$ cat src/rtl/data_processing_pipe.sv
// data_processing_pipe: per-beat arithmetic/logic transform feeding an in-order output buffer.
// Define DATA_PROCESSING_PIPE_SAT_EN to make increment, gain x2 and decrement saturate instead of wrap.
module data_processing_pipe #(
    parameter int DATA_W = 8,
    parameter int DEPTH  = 4
) (
    input  logic                       clk,
    input  logic                       rst,
    input  logic                       valid_in,
    output logic                       ready_in,
    input  logic [DATA_W-1:0]          data_in,
    input  logic [2:0]                 mode,
    output logic                       valid_out,
    input  logic                       ready_out,
    output logic [DATA_W-1:0]          data_out,
    output logic [$clog2(DEPTH+1)-1:0] level
);

    localparam int AW = $clog2(DEPTH);
    localparam int LW = $clog2(DEPTH + 1);

    localparam logic [LW-1:0]     FULL  = LW'(DEPTH);
    localparam logic [LW-1:0]     L_ONE = LW'(1);
    localparam logic [AW-1:0]     P_ONE = AW'(1);
    localparam logic [DATA_W-1:0] D_ONE = DATA_W'(1);

    logic [DATA_W-1:0] mem [DEPTH];
    logic [AW-1:0]     wr_ptr;
    logic [AW-1:0]     rd_ptr;
    logic [DATA_W-1:0] result;
    logic              push;
    logic              pop;

    // Ready depends only on occupancy and downstream ready, never on valid_in.
    assign ready_in  = (level < FULL) || ready_out;
    assign valid_out = (level != '0);
    assign push      = valid_in && ready_in;
    assign pop       = valid_out && ready_out;
    assign data_out  = valid_out ? mem[rd_ptr] : '0;

    // Transform the incoming beat; mode is bound here, at acceptance.
    always_comb begin
        result = data_in;
        case (mode)
            3'b000: result = data_in;
`ifdef DATA_PROCESSING_PIPE_SAT_EN
            3'b001: result = (&data_in) ? '1 : data_in + D_ONE;
            3'b011: result = data_in[DATA_W-1] ? '1 : data_in << 1;
            3'b101: result = (data_in == '0) ? '0 : data_in - D_ONE;
`else
            3'b001: result = data_in + D_ONE;
            3'b011: result = data_in << 1;
            3'b101: result = data_in - D_ONE;
`endif
            3'b010: result = ~data_in;
            3'b100: result = data_in >> 1;
            3'b110: result = {data_in[DATA_W-2:0], data_in[DATA_W-1]};
            default: result = data_in;
        endcase
    end

    // Buffer storage: write the transformed beat at the tail.
    always_ff @(posedge clk) begin
        if (push && !rst) begin
            mem[wr_ptr] <= result;
        end
    end

    // Pointers and occupancy; pointers wrap naturally since DEPTH is a power of two.
    always_ff @(posedge clk) begin
        if (rst) begin
            wr_ptr <= '0;
            rd_ptr <= '0;
            level  <= '0;
        end else begin
            if (push) begin
                wr_ptr <= wr_ptr + P_ONE;
            end
            if (pop) begin
                rd_ptr <= rd_ptr + P_ONE;
            end
            case ({push, pop})
                2'b10:   level <= level + L_ONE;
                2'b01:   level <= level - L_ONE;
                default: level <= level;
            endcase
        end
    end

endmodule

$ cat config.mk
export PLATFORM = asap7
export DESIGN_NAME = data_processing_pipe
export DESIGN_NICKNAME = d
export VERILOG_FILES = /design/src/rtl/data_processing_pipe.sv
export SDC_FILE = /design/constraint.sdc
export NUM_CORES = 1
export LEC_CHECK = 0
export BUFFER_PORTS_ARGS = -buffer_cell BUFx2_ASAP7_75t_R
export CORE_UTILIZATION = 53
export CORNER = WC
export CTS_BUF_LIST = BUFx16f_ASAP7_75t_R
export DETAILED_ROUTE_END_ITERATION = 8
export GPL_TIMING_DRIVEN = 0
export HOLD_SLACK_MARGIN = 3.0
export PLACE_DENSITY = 0.84
export SYNTH_ARGS = -nofsm -noshare
export SYNTH_HDL_FRONTEND = slang
export SYNTH_SLANG_ARGS = --single-unit
$ cat constraint.sdc
# times in ps, capacitances in fF
create_clock -name clk -period 620 [get_ports clk]
set_input_delay 31 -clock clk [delete_from_list [all_inputs] [get_ports clk]]
set_output_delay 31 -clock clk [all_outputs]
set_load 5 [all_outputs]
==> results of run 1 <==
kinds of logic after synthesis:
group	share of synthesized area [%]
and+or+nand+nor	27.0
AOI/OAI and AO/OA	30.0
buffers and inverters	9.84
DFF	28.8
xor gates and xnor gates	3.90
adders and majority gates	0.492
layout by cell type (no fill, tap or decap), drive strengths merged:
master | Yosys | routed
DFFHQN | 41 | 41
OA22 | 2 | 2
OR3 | 16 | 16
NOR2 | 10 | 10
FA | 1 | 1
OAI22 | 3 | 3
OAI21 | 6 | 6
OR5 | 3 | 3
INV | 39 | 41
AO22 | 1 | 1
OR2 | 12 | 12
AO221 | 1 | 1
NOR3 | 2 | 2
XNOR2 | 10 | 10
AO31 | 1 | 1
AOI21 | 5 | 5
OR4 | 4 | 4
AO222 | 1 | 1
OA33 | 2 | 2
AOI22 | 1 | 1
AO21 | 16 | 16
NAND2 | 53 | 53
OA21 | 41 | 41
OA211 | 29 | 29
AND3 | 11 | 11
BUF | 29 | 58
AND4 | 3 | 3
AND2 | 10 | 10
AO32 | 3 | 3
report_power, final:
group	internal (uW)	total (uW)	switching (uW)
registers	91.7	103	11.0
logic	46.7	82.6	35.6
clock network	52.8	77.7	24.8
path summary, 6_finish.rpt:
check	startpoint	endpoint	slack (ps)
max	mode[2]	mem[1][6]$_DFFE_PP_	151
min	rst	level[2]$_SDFFE_PP0P_	8
max reg2reg	level[2]$_SDFFE_PP0P_	mem[0][2]$_DFFE_PP_	187
min reg2reg	mem[3][5]$_DFFE_PP_	mem[3][5]$_DFFE_PP_	83
critical path, delay by kind of cell:
| family | cells | cell delay (ps) |
|---|---|---|
| buf+inv | 4 | 115 |
| compound gates | 3 | 133 |
| xor+xnor | 1 | 44 |
| fa+ha+maj | 1 | 64 |
| simple gates | 2 | 112 |
flip-flops by register name (all words and copies together), names as in the netlist, named ones only:
signal  flops
level       3
mem        32
wr_ptr      2
rd_ptr      2
per-layer routing:
metal / GRT usage (%) / wire, um / vias up / share of wire, %
M6: 0 / 0 / 0 / 0
M3: 16.8 / 388 / 209 / 50
M4: 1.77 / 82 / 18 / 11
M1: - / - / 1274 / -
M7: 0 / 0 / - / 0
M5: 2.12 / 16 / 0 / 2.1
M2: 18.1 / 290 / 1649 / 37
layout make-up:
type | count | area, um2
Clock buffer | 6 | 1.92
Inverter | 39 | 1.74
Multi-Input combinational cell | 247 | 25.5
Timing Repair Buffer | 23 | 1.68
Sequential cell | 41 | 12.0
Buffer | 29 | 2.35
Tap cell | 64 | 1.87
Clock inverter | 2 | 0.131
Fill cell | 372 | 29.0
per-stage QoR:
step	std cells	hold WS, ps	utilization, %	total power, uW	instance area [um2]
after detailed placement	443	67.2	59.2	186	45.0
final	451	8.50	61.9	263	47.1
after floorplan	356	54.3	-	175	41.5
after CTS	451	8.21	61.9	264	47.1
after global placement	443	65.1	59.2	185	45.0
after global routing	451	10.4	61.9	270	47.1
==> run summary, run 1 <==
Synth
* 1 — count of synthesis-stage warnings from yosys
* 28.8% — Synth top area share
* NAND2x1 — top-count cell post-synth
* DFFHQNx1 — area leader, netlist
* 41 — total of flip-flops plus latches after synthesis
* 28.8% — post-synthesis sequential area ratio
* DFFHQNx1 — dominant register cell in the synthesized netlist
* 0% — share of synthesized registers carrying an async set or reset
* DFFHQNx1 (29%), NAND2x1 (11%), OA21x2 (10%) — ranking of synthesized cells by area
* 356 — gate count of the mapped netlist
* 0.117 um2 — mean post-synth cell area
* 372 — Syn Nets
* 41.5 um2 — post-synthesis cell area
* NAND2x1 (53), DFFHQNx1 (41), OA21x2 (41) — synth cell count leaders
* 34 — post-synth cell types

Global route
* 2,889 — vias in the first global route
* 0 — GRT overflow
* 14 — largest net degree at the start of global routing
* 8.04% — Total Routing Usage GR
* 1300 um — global-route wire length before repair

Drt
* 6.98 — average vias per placed instance
* 0 — count of antenna-violating nets left after detailed routing
* 3,150 — total via count in the routed design
* 1.72 um — average wire length per cell after detail routing
* 0 — number of design rule violations left after detail routing
* 4 — length of the first detailed-routing pass in iterations
* 104 — number of DRC markers in iteration 0
* 777 um — Total Wirelength

CTS
* built — CTS tree
* 2 — H-tree depth reported by CTS
* BUFx16f — root buf cell
* 2 — maximum root-to-sink buffer count
* 5 — number of clock buffers inserted by TritonCTS
* 0 — number of post-CTS setup repair buffers
* 0 — number of resized instances in the post-cts repair step
* 0 — number of buffers inserted for hold repair after clock tree synthesis
* 41 — number of sinks on the clock net
* 55 ps — clock latency on the worst-skew pair
* 15 ps — Clock Pin Slew Worst Setup and Hold Paths

Die
* 10.8 um — vertical die dimension
* 28 — I/O pin count
* 76.0 um2 — Floorplan Core Area
* 10.8 um — horizontal die dimension
* 118 um2 — Total Die Area
* 32 — Std-Cell Rows
* 54.6% — effective utilization at floorplan

Critical path
* 10 — r2r worst-path depth
* 75 ps — delay of the slowest critical-path stage
* 8 — CP max FO
* BUFx4f > INVx2 > OR3x1 > INVx2 > FAx1 > INVx1 > OR5x1 > OA22x2 > XNOR2x2 > AO221x1 > OA21x2 — ordered list of cells on the worst path
* OR5x1 — Critical-path top delay cell
* register — type of element capturing the critical path
* in2reg — worst setup path class
* INVx2 — cell repeated most along the worst path
* input port — element type at the critical path start
* 504 ps — arrival time worst endpoint
* 654 ps — CP Data Required Time

Power
* 5590 nW/um2 — pwr dens
* 1.80 mV — worst IR drop on VDD
* 0.548 uW — Leakage Power

Timing
* 0 ps — Setup TNS Final
* 116 ps — actual transition at the worst max-transition pin
* 0 — Hold Vio Cnt, Final
* 63.9% — relative slew slack
* 3.03 ps — Max Clock Skew
* 2130 MHz — Achievable Freq
* 151 ps — Final WS setup
* 0 — number of slew-limit violations in the final report
* 0 — final setup fails
* 469 ps — post-layout min period
* false — setup repair after global routing missed its margin
* 75.7% — post-route fraction of the period consumed by the critical path

Placed design
* 578 um — half-perimeter wire length of the detailed placement result
* 90.4 ps — Place WS
* 0.535 — last weighted congestion value of the routability-driven placer
* 23 — Port Buffers

Run status
* finished, final reports clean — status

Cells and area
* 0 — antenna diode instance count
* 13.5% — area grow syn2layout
* 402 — net count reported at finish
* 43.7% — fraction of final layout cells with drive strength greater than 1

Flow run
* 0 — max_cap viols

Min path
* in2reg — Tightest Hold Check Type
* 2 — Hold Path Cell Cnt

Note: power is estimated with default switching activity, not from simulation.
==> run 2, diff against run 1 <==
==> constraint.sdc (replaced) <==
# times in ps, capacitances in fF
create_clock -name clk -period 474 [get_ports clk]
set_input_delay 23.7 -clock clk [delete_from_list [all_inputs] [get_ports clk]]
set_output_delay 23.7 -clock clk [all_outputs]
set_load 5 [all_outputs]
==> run 2 against run 1 <==
Compared with the run above:
- die area unchanged
- first-iteration DRC count fell by 5.8%
- global-route usage hardly changed
- register-to-register slack lost 150 ps
- critical path depth is the same
- worst hold slack improved by 12 ps
- sequential power increased by 31%
- cell area is 0.37% lower
- clock power is 16% higher
==> run summary, run 2 (synthesis gave the netlist of run 1 again) <==
Timing
* 0 — number of slew-limit violations in the final report, unchanged
* 20.3 ps — Final WS setup, was 151 ps
* 64.8% — relative slew slack, was 63.9%
* 454 ps — post-layout min period
* 0 — final setup fails, unchanged
* 2200 MHz — Achievable Freq
* 3.28 ps — Max Clock Skew, was 3.03 ps
* 95.7% — post-route fraction of the period consumed by the critical path
* false — setup repair after global routing missed its margin, unchanged
* 0 ps — Setup TNS Final, unchanged
* 113 ps — actual transition at the worst max-transition pin, was 116 ps
* 0 — Hold Vio Cnt, Final, unchanged

Critical path
* level[2]$_SDFFE_PP0P_ — worst r2r src, unchanged
* input port — element type at the critical path start, unchanged
* 4 — CP max FO, was 8
* 10 — r2r worst-path depth, unchanged
* 4 — CP bufs+invs, unchanged
* mode[0] — launch point of the worst path, was mode[2]
* compound AO/OA/AOI/OAI gates — critical path's top delay family, unchanged
* 11 — number of stages on the worst setup path, unchanged
* 41 ps — R2R Setup Slk, was 187 ps
* 72 ps — delay of the slowest critical-path stage, was 75 ps
* 508 ps — CP Data Required Time, was 654 ps
* in2reg — worst setup path class, unchanged
* mem[0][1]$_DFFE_PP_ — R2R Path End, was mem[0][2]$_DFFE_PP_
* OR5x1 — Critical-path top delay cell, unchanged
* 488 ps — arrival time worst endpoint, was 504 ps
* INVx1 — cell repeated most along the worst path, was INVx2
* register — type of element capturing the critical path, unchanged
* BUFx2 > INVx1 > OR3x1 > INVx2 > FAx1 > INVx1 > OR5x1 > OA22x2 > XNOR2x2 > AO221x1 > OA21x2 — ordered list of cells on the worst path, was BUFx4f > INVx2 > OR3x1 > INVx2 > FAx1 > INVx1 > OR5x1 > OA22x2 > XNOR2x2 > AO221x1 > OA21x2

Power
* 27.8% — Switching Share, was 27.1%
* 92.5 uW — Switch Pwr, was 71.4 uW
* 32.5% — Gate power share, was 31.4%
* 239 uW — Internal Pwr Total, was 191 uW
* 2.20 mV — worst IR drop on VDD, was 1.80 mV
* 332 uW — Tot Pwr, was 263 uW
* 0.543 uW — Leakage Power, was 0.548 uW
* 7090 nW/um2 — pwr dens, was 5590 nW/um2
* 27.0% — Clock power frac, was 29.5%
* 40.5% — Seq pwr share, was 39.1%

Cells and area
* NAND2x1 (53), BUFx2 (45), OA21x2 (41), DFFHQNx1 (41), INVx1 (38) — most frequent cells in the layout, was NAND2x1 (53), BUFx2 (44), OA21x2 (41), DFFHQNx1 (41), INVx1 (37)
* NAND2x1 — most common cell after layout, fill and taps aside, unchanged
* 434 — Filler Cell Count, was 372
* 13.1% — area grow syn2layout, was 13.5%
* 25.5 um2 — multi-input logic area, unchanged
* 43.6% — fraction of final layout cells with drive strength greater than 1, was 43.7%
* 12.0 um2 — register cell area after layout, unchanged
* mem x32, level x3 — biggest regs, unchanged
* 403 — net count reported at finish, was 402
* mem — Biggest register, unchanged
* 0 — antenna diode instance count, unchanged
* 32 — max FFs per register, unchanged
* 46.9 um2 — post-route cell area, was 47.1 um2
* 61.7% — Final Util, was 61.9%

CTS
* 2 — maximum root-to-sink buffer count, unchanged
* 5 — number of clock buffers inserted by TritonCTS, unchanged
* 41 — number of sinks on the clock net, unchanged
* 15 ps — Clock Pin Slew Worst Setup and Hold Paths, about the same
* 55 ps — clock latency on the worst-skew pair, about the same
* 0 — number of resized instances in the post-cts repair step, unchanged
* 2 — H-tree depth reported by CTS, unchanged
* built — CTS tree, unchanged
* BUFx16f — root buf cell, unchanged

Placed design
* 580 um — half-perimeter wire length of the detailed placement result, was 578 um
* 0.550 — last weighted congestion value of the routability-driven placer, was 0.535
* -38.9 ps — Place WS, was 90.4 ps
* 45.1 um2 — placed instance area, was 45.0 um2
* 23 — Port Buffers, unchanged

Min path
* rst — hold path start, unchanged
* 3 — Hold Path Cell Cnt, was 2
* in2reg — Tightest Hold Check Type, unchanged
* level[2]$_SDFFE_PP0P_ — Hold Path End, unchanged

Drt
* 0 — number of design rule violations left after detail routing, unchanged
* 98 — number of DRC markers in iteration 0, was 104
* 6.82 — average vias per placed instance, was 6.98
* 3,082 — total via count in the routed design, was 3,150
* 3 — length of the first detailed-routing pass in iterations, was 4
* 1.73 um — average wire length per cell after detail routing, was 1.72 um
* 0 — count of antenna-violating nets left after detailed routing, unchanged
* 780 um — Total Wirelength, was 777 um

Die
* 10.8 um — vertical die dimension, unchanged
* 118 um2 — Total Die Area, unchanged
* 32 — Std-Cell Rows, unchanged
* 76.0 um2 — Floorplan Core Area, unchanged
* 54.6% — effective utilization at floorplan, unchanged
* 10.8 um — horizontal die dimension, unchanged
* 28 — I/O pin count, unchanged

Global route
* 8.05% — Total Routing Usage GR, was 8.04%
* 1280 um — global-route wire length before repair, was 1300 um
* 0 — GRT overflow, unchanged
* 13 — largest net degree at the start of global routing, was 14
* 2,869 — vias in the first global route, was 2,889

Run status
* finished, final reports clean — status, unchanged

Flow run
* 0 — max_cap viols, unchanged

[run 2: changes by cell type in the layout (fill, tap and decap cells not counted), sizes merged]
cell  delta
INV      +1
[run 2: metrics by stage]
step	cells	hold slack [ps]
finish	452	20.5
floorplan	356	47.0
global placement	443	56.9
global route	452	21.5
detailed placement	443	56.9
CTS	452	19.5
[run 2: power by group through the flow]
| stage | Clock, uW | Sequential, uW | Combinational (uW) |
|---|---|---|---|
| 4_1_cts | 90.1 | 135 | 108 |
| 5_1_grt | 92.7 | 136 | 113 |
| 6_report | 89.8 | 135 | 108 |
| 3_3_place_gp | 0 | 136 | 106 |
| 3_5_place_dp | 0 | 136 | 107 |
| 2_1_floorplan | 0 | 135 | 94.5 |
[run 2: per-layer routing]
metal,GRT usage [%],vias to the layer above,wire length [um]
M4,1.71,19,66
M7,0,-,0
M6,0,0,0
M3,17.1,163,402
M2,17.8,1625,294
M1,-,1275,-
M5,2.15,0,15
[run 2: layout make-up]
| class | count | share of cell area [%] |
|---|---|---|
| Buffer | 29 | 5.00 |
| Clock buffer | 5 | 3.42 |
| Clock inverter | 3 | 0.373 |
| Inverter | 39 | 3.76 |
| Multi-Input combinational cell | 247 | 54.3 |
| Sequential cell | 41 | 25.5 |
| Tap cell | 64 | 3.98 |
| Timing Repair Buffer | 24 | 3.73 |
[run 2: worst max-delay path by stage]
stage / slack, ps / endpoint
detailed placement: -39 / mem[3][6]$_DFFE_PP_
global route: 9 / mem[2][6]$_DFFE_PP_
floorplan: 0.4 / mem[3][6]$_DFFE_PP_
finish: 20 / mem[2][6]$_DFFE_PP_
CTS: 23 / mem[2][6]$_DFFE_PP_
global placement: -34 / mem[3][6]$_DFFE_PP_
[run 2: repair_timing]
item | 4_1_cts | 5_1_grt
hold buffers | 1 | 0
hold endpoints to repair | 3 | 0
setup buffers | 0 | 0
[run 2: worst register-to-register path: stages (launching register included)]
cell and delay [ps]:
DFFHQNx1 73, BUFx3 40, OR2x2 35, BUFx3 24, AND3x1 48, NAND2x1 23, OR2x2 39, BUFx3 36
BUFx4f 41, NAND2x1 20, OA21x2 34
==> run 3, diff against run 2 <==
--- a/config.mk
+++ b/config.mk
@@ -11,8 +11,10 @@
 export CTS_BUF_LIST = BUFx16f_ASAP7_75t_R
 export DETAILED_ROUTE_END_ITERATION = 8
 export GPL_TIMING_DRIVEN = 0
-export HOLD_SLACK_MARGIN = 3.0
+export HOLD_SLACK_MARGIN = 12.0
 export PLACE_DENSITY = 0.84
+export RECOVER_POWER = 25
+export SETUP_SLACK_MARGIN = 20.0
 export SYNTH_ARGS = -nofsm -noshare
 export SYNTH_HDL_FRONTEND = slang
 export SYNTH_SLANG_ARGS = --single-unit
==> run 3 against run 2 <==
Compared with the run above:
- sequential power is essentially flat
- largest power group unchanged
- sequential cell count unchanged
- largest cell class unchanged
- register-to-register slack got worse by 17 ps
- cell count up 0.22%
- clock skew is 0.27 ps lower
- maximum frequency increased by 0.87%
- utilization is 0.63 points higher
==> run summary, run 3 (synthesis gave the netlist of run 1 again) <==
Die
* 10.8 um — horizontal die dimension, unchanged
* 32 — Std-Cell Rows, unchanged
* 54.6% — effective utilization at floorplan, unchanged
* 28 — I/O pin count, unchanged
* 10.8 um — vertical die dimension, unchanged
* 76.0 um2 — Floorplan Core Area, unchanged
* 118 um2 — Total Die Area, unchanged

Drt
* 67 — number of DRC markers in iteration 0, was 98
* 449 um — length of routed M3 wiring, was 402 um
* 3,157 — total via count in the routed design, was 3,082
* 6.97 — average vias per placed instance, was 6.82
* 833 um — Total Wirelength, was 780 um
* 0 — number of design rule violations left after detail routing, unchanged
* M5 — highest metal layer with signal wires, unchanged
* 62 um — M4 layer wire length in the routed design, was 66 um
* 1.84 um — average wire length per cell after detail routing, was 1.73 um
* 6 — length of the first detailed-routing pass in iterations, was 3
* 302 um — sum of routed wire segments on M2, was 294 um
* 0 — count of antenna-violating nets left after detailed routing, unchanged

Critical path
* 10 — CP max FO, was 4
* reg2reg — worst setup path class, was in2reg
* register — type of element capturing the critical path, unchanged
* 486 ps — arrival time worst endpoint, was 488 ps
* 510 ps — CP Data Required Time, was 508 ps
* register — element type at the critical path start, was input port

Global route
* 14 — largest net degree at the start of global routing, was 13
* 2,943 — vias in the first global route, was 2,869
* 0 — GRT overflow, unchanged
* 1330 um — global-route wire length before repair, was 1280 um
* 8.49% — Total Routing Usage GR, was 8.05%

Timing
* 0 — number of slew-limit violations in the final report, unchanged
* 0 — Hold Vio Cnt, Final, unchanged
* 3.02 ps — Max Clock Skew, was 3.28 ps
* 108 ps — actual transition at the worst max-transition pin, was 113 ps
* 19.4 ps — Fin Hold WS, was 20.5 ps
* false — setup repair after global routing missed its margin, unchanged
* 66.2% — relative slew slack, was 64.8%
* 0 — final setup fails, unchanged
* 2220 MHz — Achievable Freq, was 2200 MHz
* 450 ps — post-layout min period, was 454 ps
* 0 ps — Setup TNS Final, unchanged
* 94.9% — post-route fraction of the period consumed by the critical path, was 95.7%

Min path
* in2reg — Tightest Hold Check Type, unchanged

Cells and area
* 44.0% — fraction of final layout cells with drive strength greater than 1, was 43.6%
* NAND2x1 (53), BUFx2 (48), OA21x2 (41), DFFHQNx1 (41), INVx1 (37) — most frequent cells in the layout, was NAND2x1 (53), BUFx2 (45), OA21x2 (41), DFFHQNx1 (41), INVx1 (38)
* mem — Biggest register, unchanged
* 14.2% — area grow syn2layout, was 13.1%
* 32 — max FFs per register, unchanged
* NAND2x1 — most common cell after layout, fill and taps aside, unchanged
* mem x32, level x3 — biggest regs, unchanged
* 453 — final std cells w/o fill, was 452
* 0 — antenna diode instance count, unchanged
* 404 — net count reported at finish, was 403

Power
* 31.6% — Gate power share, was 32.5%
* 94.7 uW — Switch Pwr, was 92.5 uW
* 29.4% — Clock power frac, was 27.0%
* 251 uW — Internal Pwr Total, was 239 uW
* 38.9% — Seq pwr share, was 40.5%
* 27.4% — Switching Share, was 27.8%
* 2.10 mV — worst IR drop on VDD, was 2.20 mV
* 346 uW — Tot Pwr, was 332 uW
* 7300 nW/um2 — pwr dens, was 7090 nW/um2
* 0.553 uW — Leakage Power, was 0.543 uW

CTS
* 0 — number of resized instances in the post-cts repair step, unchanged
* 41 — number of sinks on the clock net, unchanged
* 2 — maximum root-to-sink buffer count, unchanged
* 15 ps — Clock Pin Slew Worst Setup and Hold Paths, about the same
* built — CTS tree, unchanged
* 55 ps — clock latency on the worst-skew pair, about the same
* BUFx16f — root buf cell, unchanged
* 5 — number of clock buffers inserted by TritonCTS, unchanged
* 2 — H-tree depth reported by CTS, unchanged

Placed design
* 607 um — half-perimeter wire length of the detailed placement result, was 580 um
* 443 — placed instance count, unchanged
* 23 — Port Buffers, unchanged
* 0.532 — last weighted congestion value of the routability-driven placer, was 0.550

Flow run
* 0 — max_cap viols, unchanged

Run status
* finished, final reports clean — status, unchanged

run 3: cell count changes in the layout (fill, tap and decap cells not counted), sizes merged:
cell | before | now
INV | 42 | 41
BUF | 58 | 60
run 3: final timing paths:
kind | start | to | slack [ps] | cells past startpoint
worst max-delay path | level[2]$_SDFFE_PP0P_ | mem[0][3]$_DFFE_PP_ | 24 | 10
worst min-delay path | rst | level[2]$_SDFFE_PP0P_ | 19 | 3
worst max register to register | level[2]$_SDFFE_PP0P_ | mem[0][3]$_DFFE_PP_ | 24 | 10
worst min register to register | mem[3][5]$_DFFE_PP_ | mem[3][5]$_DFFE_PP_ | 83 | 1
run 3: power by group through the flow:
stage,clock network [uW],registers (uW),logic (uW)
3_5_place_dp,0,136,108
5_1_grt,104,136,114
2_1_floorplan,0,135,94.8
6_report,102,135,109
3_3_place_gp,0,136,106
4_1_cts,102,135,109
run 3: what timing repair did:
action | 4_1_cts | 5_1_grt
setup buffers | 1 | 0
endpoints found under the hold margin | 3 | 0
endpoints found under the setup margin | 4 | 0
hold buffers | 1 | 0
run 3: area by class of cell:
| type | count | area (um2) |
|---|---|---|
| multi-input cells | 247 | 25.5 |
| flip-flops and latches | 41 | 12.0 |
| inverters | 39 | 1.78 |
| clock inverters | 2 | 0.131 |
| fillers | 428 | 28.6 |
| repair buffers | 25 | 1.82 |
| clock buffers | 6 | 1.92 |
| plain buffers | 29 | 2.46 |
| well taps | 64 | 1.87 |
run 3: layer usage:
layer  global-route usage, %  vias up
M1                         -     1278
M2                      17.8     1710
M3                      19.1      150
M4                      1.94       19
M5                      2.01        0
M6                         0        0
M7                         0        -
run 3: stage by stage:
| stage | area [um2] | setup slack [ps] | util (%) |
|---|---|---|---|
| final | 47.4 | 24.2 | 62.3 |
| after global routing | 47.4 | 14.1 | 62.3 |
| after CTS | 47.4 | 41.5 | 62.4 |
| after detailed placement | 45.2 | -47.1 | 59.5 |
| after global placement | 45.2 | -36.2 | 59.5 |
| after floorplan | 41.7 | 14.0 | - |
run 3: worst max-delay path, cell delays in order (launching register included):
cell	delay, ps
DFFHQNx1	71
BUFx2	47
OR2x2	40
BUFx2	27
AND3x1	48
NAND2x1	23
OR2x2	38
BUFx3	37
BUFx4f	41
NAND2x1	20
OA21x2	34
